### src/rtl/uart_tx_scheduler.sv
// Round-robin arbiter feeding an 8N1 UART transmitter.
// Shares one tx line between NUM_REQ byte producers.
//
// Ports:
//   clk        system clock
//   arst       asynchronous reset, active-high
//   tick       oversample strobe (OVERSAMPLE pulses per bit)
//   req_valid  per-requester byte available
//   req_data   packed bytes, requester i at [i*DATA_WIDTH +: DATA_WIDTH]
//   req_ready  one-hot acceptance pulse, only in IDLE
//   tx         serial line, idle high, driven from a flop
//   busy       frame in progress (state != IDLE)
//   grant_id   index of the last accepted requester

module uart_tx_scheduler #(
    parameter int NUM_REQ    = 4,
    parameter int DATA_WIDTH = 8,
    parameter int OVERSAMPLE = 16
) (
    input  logic                          clk,
    input  logic                          arst,
    input  logic                          tick,
    input  logic [NUM_REQ-1:0]            req_valid,
    input  logic [NUM_REQ*DATA_WIDTH-1:0] req_data,
    output logic [NUM_REQ-1:0]            req_ready,
    output logic                          tx,
    output logic                          busy,
    output logic [$clog2(NUM_REQ)-1:0]    grant_id
);

    localparam int IDW = $clog2(NUM_REQ);
    localparam int CW  = $clog2(OVERSAMPLE);
    localparam int BW  = $clog2(DATA_WIDTH + 1);

    typedef enum logic [1:0] {
        IDLE  = 2'd0,
        START = 2'd1,
        DATA  = 2'd2,
        STOP  = 2'd3
    } state_t;

    state_t                state_q, state_d;
    logic [IDW-1:0]        ptr_q, ptr_d;
    logic [IDW-1:0]        grant_q, grant_d;
    logic [IDW-1:0]        win;
    logic                  found;
    logic [DATA_WIDTH-1:0] win_data;
    logic [DATA_WIDTH-1:0] sh_q, sh_d;
    logic [CW-1:0]         cnt_q, cnt_d;
    logic [BW-1:0]         idx_q, idx_d;
    logic                  tx_q, tx_d;
    logic                  busy_q;
    logic                  accept;
    logic                  bit_end;

    // Search upward from the pointer with wrap-around.
    always_comb begin
        int j;
        j        = 0;
        win      = '0;
        found    = 1'b0;
        win_data = '0;
        for (int i = 0; i < NUM_REQ; i++) begin
            j = int'(ptr_q) + i;
            if (j >= NUM_REQ) begin
                j = j - NUM_REQ;
            end
            if (!found && req_valid[j]) begin
                found    = 1'b1;
                win      = IDW'(j);
                win_data = req_data[j*DATA_WIDTH +: DATA_WIDTH];
            end
        end
    end

    // Ready is combinational so a requester sees it in the accept cycle;
    // it is masked while reset is held so nothing is accepted then.
    assign accept    = (state_q == IDLE) && found && !arst;
    assign req_ready = accept ? (NUM_REQ'(1) << win) : '0;

    assign bit_end = tick && (cnt_q == CW'(OVERSAMPLE - 1));

    always_comb begin
        state_d = state_q;
        ptr_d   = ptr_q;
        grant_d = grant_q;
        sh_d    = sh_q;
        cnt_d   = cnt_q;
        idx_d   = idx_q;
        tx_d    = 1'b1;

        case (state_q)
            IDLE: begin
                // A tick in the accept cycle is dropped: counter restarts.
                if (accept) begin
                    state_d = START;
                    sh_d    = win_data;
                    grant_d = win;
                    cnt_d   = '0;
                    idx_d   = '0;
                    if (win == IDW'(NUM_REQ - 1)) begin
                        ptr_d = '0;
                    end else begin
                        ptr_d = win + 1'b1;
                    end
                end
            end
            START: begin
                if (tick) begin
                    cnt_d = bit_end ? '0 : cnt_q + 1'b1;
                end
                if (bit_end) begin
                    state_d = DATA;
                end
            end
            DATA: begin
                if (tick) begin
                    cnt_d = bit_end ? '0 : cnt_q + 1'b1;
                end
                if (bit_end) begin
                    sh_d  = sh_q >> 1;
                    idx_d = idx_q + 1'b1;
                    if (idx_q == BW'(DATA_WIDTH - 1)) begin
                        state_d = STOP;
                    end
                end
            end
            STOP: begin
                if (tick) begin
                    cnt_d = bit_end ? '0 : cnt_q + 1'b1;
                end
                if (bit_end) begin
                    state_d = IDLE;
                end
            end
            default: begin
                state_d = IDLE;
                cnt_d   = '0;
                idx_d   = '0;
            end
        endcase

        // tx is precomputed from the next state so the pin is a flop.
        case (state_d)
            START:   tx_d = 1'b0;
            DATA:    tx_d = sh_d[0];
            default: tx_d = 1'b1;
        endcase
    end

    always_ff @(posedge clk or posedge arst) begin
        if (arst) begin
            state_q <= IDLE;
            ptr_q   <= '0;
            grant_q <= '0;
            sh_q    <= '0;
            cnt_q   <= '0;
            idx_q   <= '0;
            tx_q    <= 1'b1;
            busy_q  <= 1'b0;
        end else begin
            state_q <= state_d;
            ptr_q   <= ptr_d;
            grant_q <= grant_d;
            sh_q    <= sh_d;
            cnt_q   <= cnt_d;
            idx_q   <= idx_d;
            tx_q    <= tx_d;
            busy_q  <= (state_d != IDLE);
        end
    end

    assign tx       = tx_q;
    assign busy     = busy_q;
    assign grant_id = grant_q;

endmodule
### config.mk
export PLATFORM = asap7
export DESIGN_NAME = uart_tx_scheduler
export DESIGN_NICKNAME = d
export VERILOG_FILES = /design/src/rtl/uart_tx_scheduler.sv
export SDC_FILE = /design/constraint.sdc
export NUM_CORES = 1
export LEC_CHECK = 0
export ABC_AREA = 1
export BUFFER_PORTS_ARGS = -buffer_cell BUFx2_ASAP7_75t_R
export CAP_MARGIN = 5
export CORE_UTILIZATION = 39
export CORNER = WC
export DETAILED_ROUTE_END_ITERATION = 8
export GPL_TIMING_DRIVEN = 1
export HOLD_SLACK_MARGIN = 10.0
export PLACE_DENSITY = 0.61
export SYNTH_ARGS = -nofsm -noshare
export SYNTH_HDL_FRONTEND = slang
export SYNTH_SLANG_ARGS = --single-unit
### constraint.sdc
# times in ps, capacitances in fF
create_clock -name clk -period 990 [get_ports clk]
set_input_delay 99 -clock clk [delete_from_list [all_inputs] [get_ports clk]]
set_output_delay 99 -clock clk [all_outputs]
set_load 0.5 [all_outputs]
=== Yosys cells after proc, flatten, opt, wreduce, memory -nomap -nowiden ===
Cells that the tools add are included.

* Flip-flop bits (word level): 24
* Bits of input ports: 39
* Logic and storage cells: 106
* Output and inout port bits: 8

* Reduce and logical (&&, ||, !) cells: 17
* $add $sub $neg: 10
* Mux-type cells: 46
* Equal/unequal tests: 11
* Magnitude comparators: 8
* Shifts and indexed selects: 5

{| class="wikitable"
|+ Operator list
! operator !! number
|-
| $lt A32 B4 Y1 const B || 4
|-
| $mux W32 || 4
|-
| $shiftx A32 B32 Y8 || 4
|-
| $mux W8 || 6
|-
| $mux W2 || 10
|-
| $mux W4 || 5
|-
| $pmux W4 S2 || 2
|-
| $pmux W8 S2 || 1
|-
| $mux W1 || 12
|-
| $sub A3 B3 Y4 const B || 3
|-
| $ge A3 B3 Y1 const B || 3
|-
| $add A4 B1 Y4 const B || 2
|-
| $bmux W1 S2 || 4
|-
| $eq A2 B2 Y1 const B || 4
|-
| $pmux W2 S4 || 1
|-
| $add A2 B2 Y3 const B || 2
|-
| $logic_and A1 B1 Y1 || 6
|-
| $eq A2 B1 Y1 const B || 2
|-
| $eq A4 B3 Y1 const B || 1
|-
| $eq A4 B4 Y1 const B || 1
|-
| $logic_not A1 Y1 || 4
|-
| $ne A2 B2 Y1 const B || 2
|-
| $reduce_and A2 Y1 || 2
|-
| $reduce_bool A2 Y1 || 2
|-
| 10 further kinds || 10
|}

=== Logic depth before layout (Yosys ltp) ===
Gate-level depths: netlist (run 1).

* Word-level depth: 21
* Gate-level depth with buffers: 12

=== Worst setup path before layout (run 1) ===
Ideal clock, no wire load.

* Path type: register to output
* Start point: reg ptr_q[0]
* End point: out req_ready[1]
* Data arrival time: 467.5 ps
* Data required time: 891.0 ps
* Cell stages (with the launch flop): 11
* Path slack: 423.5 ps
* Path buffers: 2
* Cell sequence: DFFASRHQNx1 -> BUFx6f -> XNOR2x1 -> BUFx2 -> NAND2x1 -> AOI21x1 -> AND2x4 -> NAND2x1 -> NAND3x1 -> INVx1 -> AND2x2

* Word-level cells in the longest chain between the ends: 18
* Elaborated cells between the ends (all ways): 45

{| class="wikitable"
|+ RTL lines
! what !! RTL line !! RTL
|-
| from (decl) || 43 || <nowiki>logic [IDW-1:0] ptr_q, ptr_d;</nowiki>
|-
| from (signal assigned) || 163 || <nowiki>ptr_q <= ptr_d;</nowiki>
|-
| branches (longest 17 deep; another with $sub A3 B3 Y4) || - ||
|-
| $mux W4 * || 79 || <nowiki>assign req_ready = accept ? (NUM_REQ'(1) << win) : '0;</nowiki>
|-
| to (decl) || 25 || <nowiki>output logic [NUM_REQ-1:0] req_ready,</nowiki>
|}

Mark *: on every way between the ends. The select of a mux whose other input is x is not followed.

=== Worst setup path in the final report (run 1) ===
Same ends and word-level chain as after synthesis.

==> results of run 1 <==
## registers in the layout, indices dropped and copies added, names as in the netlist
name,cells
tx,1
idx_q,4
state_q,2
sh_q,8
busy,1
grant_id,2
cnt_q,4
ptr_q,2
## cells in the mapped netlist
cell type	n
TIEHIx1	1
AND2x2	53
NOR2x2	1
OAI21x1	34
OR3x1	5
AOI21x1	19
OA22x2	6
AND4x1	5
XNOR2x1	1
XNOR2x2	1
AOI221x1	1
BUFx2	13
DFFASRHQNx1	24
NAND2x1	44
AND2x4	1
XOR2x1	1
AO32x1	1
NOR2x1	42
AND3x1	5
OR4x1	1
NOR3x1	1
OR2x2	2
BUFx6f	1
NAND3x1	2
INVx2	4
XOR2x2	1
AOI211x1	1
BUFx3	2
INVx1	32
OA21x2	6
AO21x1	44
NAND2x2	2
## final cells by class
class	count	area, sq um
flip-flops and latches	24	9.098
inverters	36	1.633
clock buffers	3	0.2187
repair buffers	52	3.791
well taps	74	2.158
fillers	581	54.75
multi-input cells	280	27.57
clock inverters	1	0.07290
tie cells	24	1.050
## power by group through the flow
stage / combinational [mW] / clock, mW / sequential [mW]
floorplan: 0.166 / 0 / 0.0437
global placement: 0.178 / 0 / 0.0465
detailed placement: 0.180 / 0 / 0.0465
CTS: 0.180 / 0.0101 / 0.0458
global route: 0.189 / 0.0106 / 0.0466
finish: 0.179 / 0.00981 / 0.0457
## logic make-up after synthesis
family          after synthesis  synth area share [%]
buf+inv                      52                 7.324
simple gates                164                 37.58
compound gates              112                 30.33
other cells                   1                0.1104
xor+xnor                      4                 1.693
flops                        24                 22.97
## layer usage
metal	part of all wire (%)	vias up	GRT usage (%)	wire, um
M3	50	89	12.53	356
M2	41	1597	13.92	295
M4	7.0	22	1.918	50
M6	0	0	0	0
M7	0	-	0	0
M5	2.4	0	1.034	17
M1	-	1265	-	-
## worst min path at each step
stage / start / endpoint / slack (ps) / depth (start not counted)
global route: arst / cnt_q[1]$_DFFE_PP0P_ / 85 / 3
global placement: idx_q[3]$_DFFE_PP0P_ / idx_q[3]$_DFFE_PP0P_ / 87 / 1
CTS: arst / busy$_DFF_PP0_ / 84 / 3
floorplan: idx_q[3]$_DFFE_PP0P_ / idx_q[3]$_DFFE_PP0P_ / 83 / 1
detailed placement: idx_q[3]$_DFFE_PP0P_ / idx_q[3]$_DFFE_PP0P_ / 87 / 1
finish: arst / idx_q[3]$_DFFE_PP0P_ / 85 / 3
## worst register-to-register path: stages, from the launching register on
cell and delay, ps:
DFFASRHQNx1 171, XOR2x2 133, NOR2x1 46, OAI21x1 38, OAI21x1 53, BUFx2 80
NAND2x2 54, AND3x1 56, OA21x2 37
## metrics by stage
| step | cells | cell area [sq um] | utilization, % | hold WS [ps] | setup slack [ps] |
|---|---|---|---|---|---|
| finish | 494 | 45.59 | 45.44 | 84.56 | 202.6 |
| CTS | 494 | 45.59 | 45.44 | 83.68 | 199.2 |
| detailed placement | 490 | 45.30 | 45.15 | 86.51 | 296.4 |
| global route | 494 | 45.59 | 45.44 | 85.20 | 177.9 |
| global placement | 490 | 45.30 | 45.15 | 86.60 | 303.1 |
| floorplan | 380 | 40.62 | - | 83.10 | 423.5 |
==> metrics.cfg, run 1 <==
[outcome]
status=complete, no violations

[critical_path]
crit_slowest_cell=DFFASRHQNx1
worstSetupStartpointType=flop
crit_arrival_ps=688
worstPathCellList=XOR2x2 > NOR2x1 > OAI21x1 > NOR2x2 > OR2x2 > NAND2x1 > NOR2x1 > AND2x2 > BUFx2
cp.required_ps=891
worst_path_largest_cell_delay_ps=171
r2r_end=idx_q[2]$_DFFE_PP0P_
critPathCapture=req_ready[1]
path_buf_inv=1
r2r_slack_ps=298
crit_fanout=18
endpoint_kind=output port
crit_type=reg -> out
cp-startpoint=ptr_q[0]$_DFFE_PP0P_
r2r_cells=8
crit_cells=9
cpLargestDelayFamily=simple AND/OR/NAND/NOR gates
cpMostUsedCell=NOR2x1
r2r_start=ptr_q[0]$_DFFE_PP0P_

[sta]
slew_headroom_pct=39.37
period_share_pct=79.54
drv_slew=0
fin_setup_tns_ps=0
max_freq_mhz=1270
finalSetupViolCount=0
clock_skew_ps=7.843
tightest_slew_ps=194.0
rsz0062_at_grt=false
finalHoldViolCount=0
finalWorstPathRequiredPeriod_ps=787.4

[detailed_routing]
drt-total-wl_um=719
ant_nets=0
dr.pass1.iters=2
vias_per_cell=6.018
drt_iter0_markers=46
drc=0
routedWlPerCell_um=1.455
via_count=2973

[clock_tree]
clockBufferDepth=2
clock_latency_ps=74
cts_buffers=3
ctsResizeCount=0
cts_root_buffer=BUFx2
clock_sinks=24
ctsHoldBuffers=0
tritoncts=done
cts_setup_buffers=0
htreeDepth=1
cts.clk_slew.worst_paths_ps=66

[logic_synthesis]
avgSynthCellArea_sq_um=0.1110
synth_top_area_cell=DFFASRHQNx1
yosys-top-cells-area=DFFASRHQNx1 23%, AND2x2 12%, OAI21x1 10%, AO21x1 9.7%, NAND2x1 9.7%
netlist.area_leader.share_pct=22.97
syn-cell-area_sq_um=39.61
yosysSeqAreaShare_pct=22.97
yosysUniqueCellTypes=32
yosys_warnings=1
syn_inst=357
ys_ff_latch=24

[placement]
hpwl_um=605.9
place_congestion=0.5170
port_buffers=46

[cells_and_area]
final_nets=460
drive_above_1_share_pct=31.67
num_antenna_cells=0
final_common_cell=BUFx2
layout_common_cells=55 x BUFx2, 53 x AND2x2, 44 x NAND2x1, 44 x AO21x1, 42 x NOR2x1
area_growth_syn_to_layout_pct=15.09

[floorplan]
die_h_um=12.08
io_pins=47
dieArea_sq_um=145.9
row_count=37
placeableCoreArea_sq_um=100.3
die_x_um=12.08
initial_core_util_pct=39.48

[hold_path]
min_path_type=in -> async

[power]
seqPwrFrac_pct=19.5
sw_frac_of_total_pct=50.62
finalPower_mw=0.2342
pwr-share-clk_pct=4.2
internal-power_mw=0.1152
power.switching_mw=0.1186
leakage_nw=445.3
comb_power_share_pct=76.3
p_per_area_mw_per_mm2=5137
max-vdd-ir-drop_v=0.001608

[grt]
grt_pass1_wl_um=1218
track_usage_pct=6.056
first_global_vias=2803
grt_max_degree=39
gr-total-overflow=0

[flow_run]
cap_violations=0

Note: power is estimated with default switching activity, not from simulation.
==> inputs of run 2 (changes only) <==
Clock period 990 ps to 753 ps, I/O delays scaled along.
==> run 2 against run 1 <==
First-iteration DRC count decreased by 20%. Worst setup slack lost 150 ps. Global-route usage grew 0.25 points. Combinational power grew 35%. Cell count increased by 1.0%. Register-to-register slack got worse by 140 ps. Via count grew 1.3%. Die area did not move. Clock power grew 31%. Critical path type unchanged. Critical endpoint unchanged. Largest power group unchanged.
==> metrics.cfg, run 2 (synthesis gave the netlist of run 1 again) <==
[outcome]
status=complete, no violations

[critical_path]
crit_slowest_cell=DFFASRHQNx1
worstPathCellList=XNOR2x1 > NOR2x1 > OAI21x1 > NOR2x2 > OR2x2 > NAND2x1 > NOR2x1 > AND2x2 > BUFx2
cpLargestDelayFamily=simple AND/OR/NAND/NOR gates
crit_fanout=10
worst_path_largest_cell_delay_ps=146
crit_type=reg -> out
path_buf_inv=1
crit_arrival_ps=620
cpMostUsedCell=NOR2x1
worstSetupStartpointType=flop
endpoint_kind=output port
cp.required_ps=678

[detailed_routing]
dr.pass1.iters=4
drc=0
vias_per_cell=6.038
routedWlPerCell_um=1.485
via_count=3013
ant_nets=0
drt-total-wl_um=741
drt_iter0_markers=37

[power]
p_per_area_mw_per_mm2=6784
leakage_nw=452.4
max-vdd-ir-drop_v=0.002141

[floorplan]
io_pins=47
placeableCoreArea_sq_um=100.3
die_x_um=12.08
row_count=37
initial_core_util_pct=39.48
die_h_um=12.08
dieArea_sq_um=145.9

[cells_and_area]
area_growth_syn_to_layout_pct=16.19
final_nets=465
largest_register_ffs=8
fin_util_pct=45.87
n_fill_cell=574
top_regs=sh_q x8, cnt_q x4, idx_q x4
final_common_cell=BUFx2
instances_no_fill=499
drive_above_1_share_pct=32.47
layout_common_cells=59 x BUFx2, 53 x AND2x2, 44 x NAND2x1, 44 x AO21x1, 42 x NOR2x1
num_antenna_cells=0
largest-register=sh_q

[clock_tree]
clock_latency_ps=74
cts_root_buffer=BUFx2
cts_buffers=3
cts.clk_slew.worst_paths_ps=65
tritoncts=done
htreeDepth=1
clockBufferDepth=2
ctsHoldBuffers=0
clock_sinks=24

[grt]
grt_max_degree=37
gr-total-overflow=0
grt_pass1_wl_um=1265
first_global_vias=2928
track_usage_pct=6.309

[sta]
period_share_pct=92.37
setup_ws_ps=57.49
rsz0062_at_grt=false
finalSetupViolCount=0
slew_headroom_pct=40.36
whs_ps=57.04
max_freq_mhz=1438
fin_setup_tns_ps=0
drv_slew=0
tightest_slew_ps=190.8
finalWorstPathRequiredPeriod_ps=695.5
clock_skew_ps=7.171
finalHoldViolCount=0

[placement]
place_congestion=0.5069
hpwl_um=616
port_buffers=46
place_ws_ps=105.4
place_inst=493

[flow_run]
cap_violations=0

[hold_path]
min_path_type=in -> async

-- run 2: cell types whose count changed in the layout (fill, tap and decap cells not counted), sizes merged --
cell | before | now
BUF | 55 | 60
-- run 2: final cells by class --
type	count	area [sq um]	share of cell area (%)
clock inverter	1	0.07290	0.1584
multi-input combinational	280	27.57	59.90
tap	74	2.158	4.688
timing repair buffer	57	4.228	9.186
clock buffer	3	0.2187	0.4751
sequential	24	9.098	19.77
inverter	36	1.633	3.548
tie	24	1.050	2.281
-- run 2: metrics by stage --
stage / total power, mW / area [sq um]
after floorplan: 0.2754 / 40.62
after global placement: 0.2978 / 45.52
after detailed placement: 0.2999 / 45.52
after CTS: 0.3123 / 45.81
after global routing: 0.3289 / 46.03
final: 0.3123 / 46.03
-- run 2: power by group --
group / switching (mW) / internal, mW
combinational: 0.138 / 0.103
sequential: 0.00978 / 0.0480
clock: 0.00913 / 0.00372
total: 0.157 / 0.154
-- run 2: what timing repair did --
action / CTS / global route
gates resized for setup: 0 / 0
endpoints found under the hold margin: 0 / 0
setup buffers: 0 / 2
endpoints found under the setup margin: 0 / 4
-- run 2: path summary, 6_finish.rpt --
check	from	end	slack, ps	cells past startpoint
max	ptr_q[1]$_DFFE_PP0P_	req_ready[1]	57	9
max reg2reg	ptr_q[1]$_DFFE_PP0P_	tx$_DFF_PP1_	159	9
min in group clk	tick	cnt_q[1]$_DFFE_PP0P_	77	4
max in group asynchronous	arst	tx$_DFF_PP1_	609	3
min	arst	cnt_q[3]$_DFFE_PP0P_	57	3
min reg2reg	idx_q[3]$_DFFE_PP0P_	idx_q[3]$_DFFE_PP0P_	86	1
-- run 2: worst register-to-register path, stage delays in order (launching register included) --
cell	delay, ps
DFFASRHQNx1	146
XNOR2x1	74
NAND2x1	43
OAI21x1	28
OAI21x1	84
BUFx2	90
NOR2x1	38
NAND3x1	28
AOI21x1	25
OAI21x1	20
-- run 2: routing by layer --
metal	track usage [%]	vias up	routed length, um
M3	13.00	124	369
M4	1.486	23	48
M5	1.286	0	18
M1	-	1274	-
M2	14.85	1592	305
M6	0	0	0
M7	0	-	0
==> inputs of run 3 (changes only) <==
--- a/config.mk
+++ b/config.mk
@@ -14,5 +14,5 @@
 export GPL_TIMING_DRIVEN = 1
 export HOLD_SLACK_MARGIN = 10.0
-export PLACE_DENSITY = 0.61
+export PLACE_DENSITY = 0.57
 export SYNTH_ARGS = -nofsm -noshare
 export SYNTH_HDL_FRONTEND = slang
==> constraint.sdc (replaced) <==
# times in ps, capacitances in fF
create_clock -name clk -period 753 [get_ports clk]
set_input_delay 225.9 -clock clk [delete_from_list [all_inputs] [get_ports clk]]
set_output_delay 225.9 -clock clk [all_outputs]
set_load 0.5 [all_outputs]
==> run 3 against run 2 <==
The flow now finishes with violations (negative setup slack). Count of clock-buffer cells in the layout unchanged. Power increased by 8.3%. Largest cell class unchanged. Die area unchanged. Non-clock buffer count increased by 21. Largest power group unchanged. Core utilization increased by 2.9 points.
==> metrics.cfg, run 3 (synthesis gave the netlist of run 1 again) <==
[detailed_routing]
drc=0
via_count=3131
maxUsedRoutingLayer=M5
vias_per_cell=6.033
dr_wl_m4_um=58
ant_nets=0
drt_iter0_markers=38
dr.pass1.iters=4
m2_length_um=308
routedWlPerCell_um=1.478
m3_length_um=384
drt-total-wl_um=767

[hold_path]
min_path_type=reg -> reg
whs_endpoint=idx_q[3]$_DFFE_PP0P_
min_from=idx_q[3]$_DFFE_PP0P_
hold_depth=1

[cells_and_area]
final_common_cell=BUFx2
largest_register_ffs=8
n_fill_cell=589
final_nets=486
largest-register=sh_q
regArea_sq_um=9.098
drive_above_1_share_pct=39.10
layout_common_cells=69 x BUFx2, 52 x AND2x2, 44 x AO21x1
multi_input_area_sq_um=28.40
fin_util_pct=48.75
top_regs=sh_q x8, cnt_q x4, idx_q x4
area_growth_syn_to_layout_pct=23.48
num_antenna_cells=0

[sta]
max_freq_mhz=1325
clock_skew_ps=6.516
fin_setup_tns_ps=-2.982
drv_slew=0
setup_ws_ps=-1.949
finalWorstPathRequiredPeriod_ps=754.9
tightest_slew_ps=198.1
slew_headroom_pct=38.09
finalSetupViolCount=2
period_share_pct=100.3
finalHoldViolCount=0
rsz0062_at_grt=true

[clock_tree]
cts_root_buffer=BUFx2
cts.clk_slew.worst_paths_ps=58
cts_buffers=3
ctsHoldBuffers=0
tritoncts=done
clock_sinks=24
htreeDepth=1
clock_latency_ps=71
clockBufferDepth=2

[critical_path]
crit_fanout=3
cpLargestDelayFamily=simple AND/OR/NAND/NOR gates
cp.required_ps=527
worst_path_largest_cell_delay_ps=42
worstPathCellList=BUFx4f > NAND2x2 > NAND2x2 > NAND2x1 > OAI21x1 > INVx2 > NOR2x2 > OR2x2 > NAND2x1 > NOR2x1 > AND2x2 > BUFx3
crit_arrival_ps=529
r2r_cells=13
r2r_slack_ps=126
crit_slowest_cell=OR2x2
endpoint_kind=output port
crit_cells=12
r2r_end=cnt_q[2]$_DFFE_PP0P_
crit_type=in -> out
r2r_start=ptr_q[0]$_DFFE_PP0P_
worstSetupStartpointType=primary input
path_buf_inv=3

[floorplan]
dieArea_sq_um=145.9
placeableCoreArea_sq_um=100.3
row_count=37
die_x_um=12.08
io_pins=47
initial_core_util_pct=39.48
die_h_um=12.08

[power]
max-vdd-ir-drop_v=0.002579
leakage_nw=506.3
finalPower_mw=0.3383
p_per_area_mw_per_mm2=6917

[outcome]
violations=negative setup slack
status=complete, but fails checks

[placement]
place_congestion=0.5197
port_buffers=46
hpwl_um=617.1

[grt]
track_usage_pct=6.578
first_global_vias=3216
grt_pass1_wl_um=1337
grt_max_degree=37
gr-total-overflow=0

[flow_run]
cap_violations=0

[run 3: cell types whose count changed in the layout (fill, tap and decap cells not counted), moves of 2 or more]
| cell | change |
|---|---|
| BUFx2 | +10 |
| INVx2 | +3 |
| BUFx3 | +6 |
| NAND2x2 | +8 |
| BUFx6f | +2 |
| NOR2x1 | -3 |
| BUFx4f | +2 |
| INVx1 | -4 |
| NAND2x1 | -8 |
| NOR2x2 | +3 |
[run 3: cell type report]
class / instances / area share, %
well taps: 74 / 4.411
inverters: 36 / 3.517
repair buffers: 78 / 12.82
clock buffers: 3 / 0.4471
tie cells: 24 / 2.146
multi-input cells: 280 / 58.06
flip-flops and latches: 24 / 18.60
[run 3: through the flow]
step	worst slack [ps]	cells	hold slack, ps	instance area (sq um)
2_1_floorplan	3.529	380	83.10	40.63
3_3_place_gp	-21.10	508	85.15	46.71
3_5_place_dp	-26.00	508	86.82	46.71
4_1_cts	0.3409	517	85.13	48.38
5_1_grt	-20.33	519	88.88	48.92
6_report	-1.949	519	85.32	48.92
[run 3: worst max path at each step]
stage | start | to | slack [ps]
final | req_valid[2] | req_ready[1] | -2
after global placement | req_valid[0] | req_ready[3] | -21
after detailed placement | req_valid[0] | req_ready[1] | -26
after floorplan | req_valid[2] | req_ready[1] | 4
after CTS | ptr_q[1]$_DFFE_PP0P_ | req_ready[1] | 0.3
after global routing | ptr_q[1]$_DFFE_PP0P_ | req_ready[1] | -20
[run 3: routing by layer]
| layer | up-vias | global-route usage, % |
|---|---|---|
| M7 | - | 0 |
| M1 | 1315 | - |
| M4 | 26 | 1.621 |
| M5 | 0 | 1.202 |
| M6 | 0 | 0 |
| M3 | 110 | 13.70 |
| M2 | 1680 | 15.34 |
[run 3: report_power, final]
part / leakage (nW) / switching (mW) / internal [mW]
registers: 55.6 / 0.00944 / 0.0480
clock network: 2.83 / 0.00818 / 0.00324
logic: 448 / 0.148 / 0.121
[run 3: worst reg2reg max path, stage delays in order, from the launching register on]
cell,delay [ps]
DFFASRHQNx1,104
BUFx6f,42
BUFx2,45
NAND2x1,27
OAI21x1,21
NOR2x1,20
OAI21x1,25
BUFx2,38
OAI21x1,29
BUFx2,93
INVx2,51
NOR2x1,39
AO21x1,36
AND2x2,31
[run 3: timing repair]
item	in CTS	in global routing
cloned	0	0
setup endpoints to repair	4	4
pin swaps	21	14
setup buffers	6	2
resized for setup	29	6
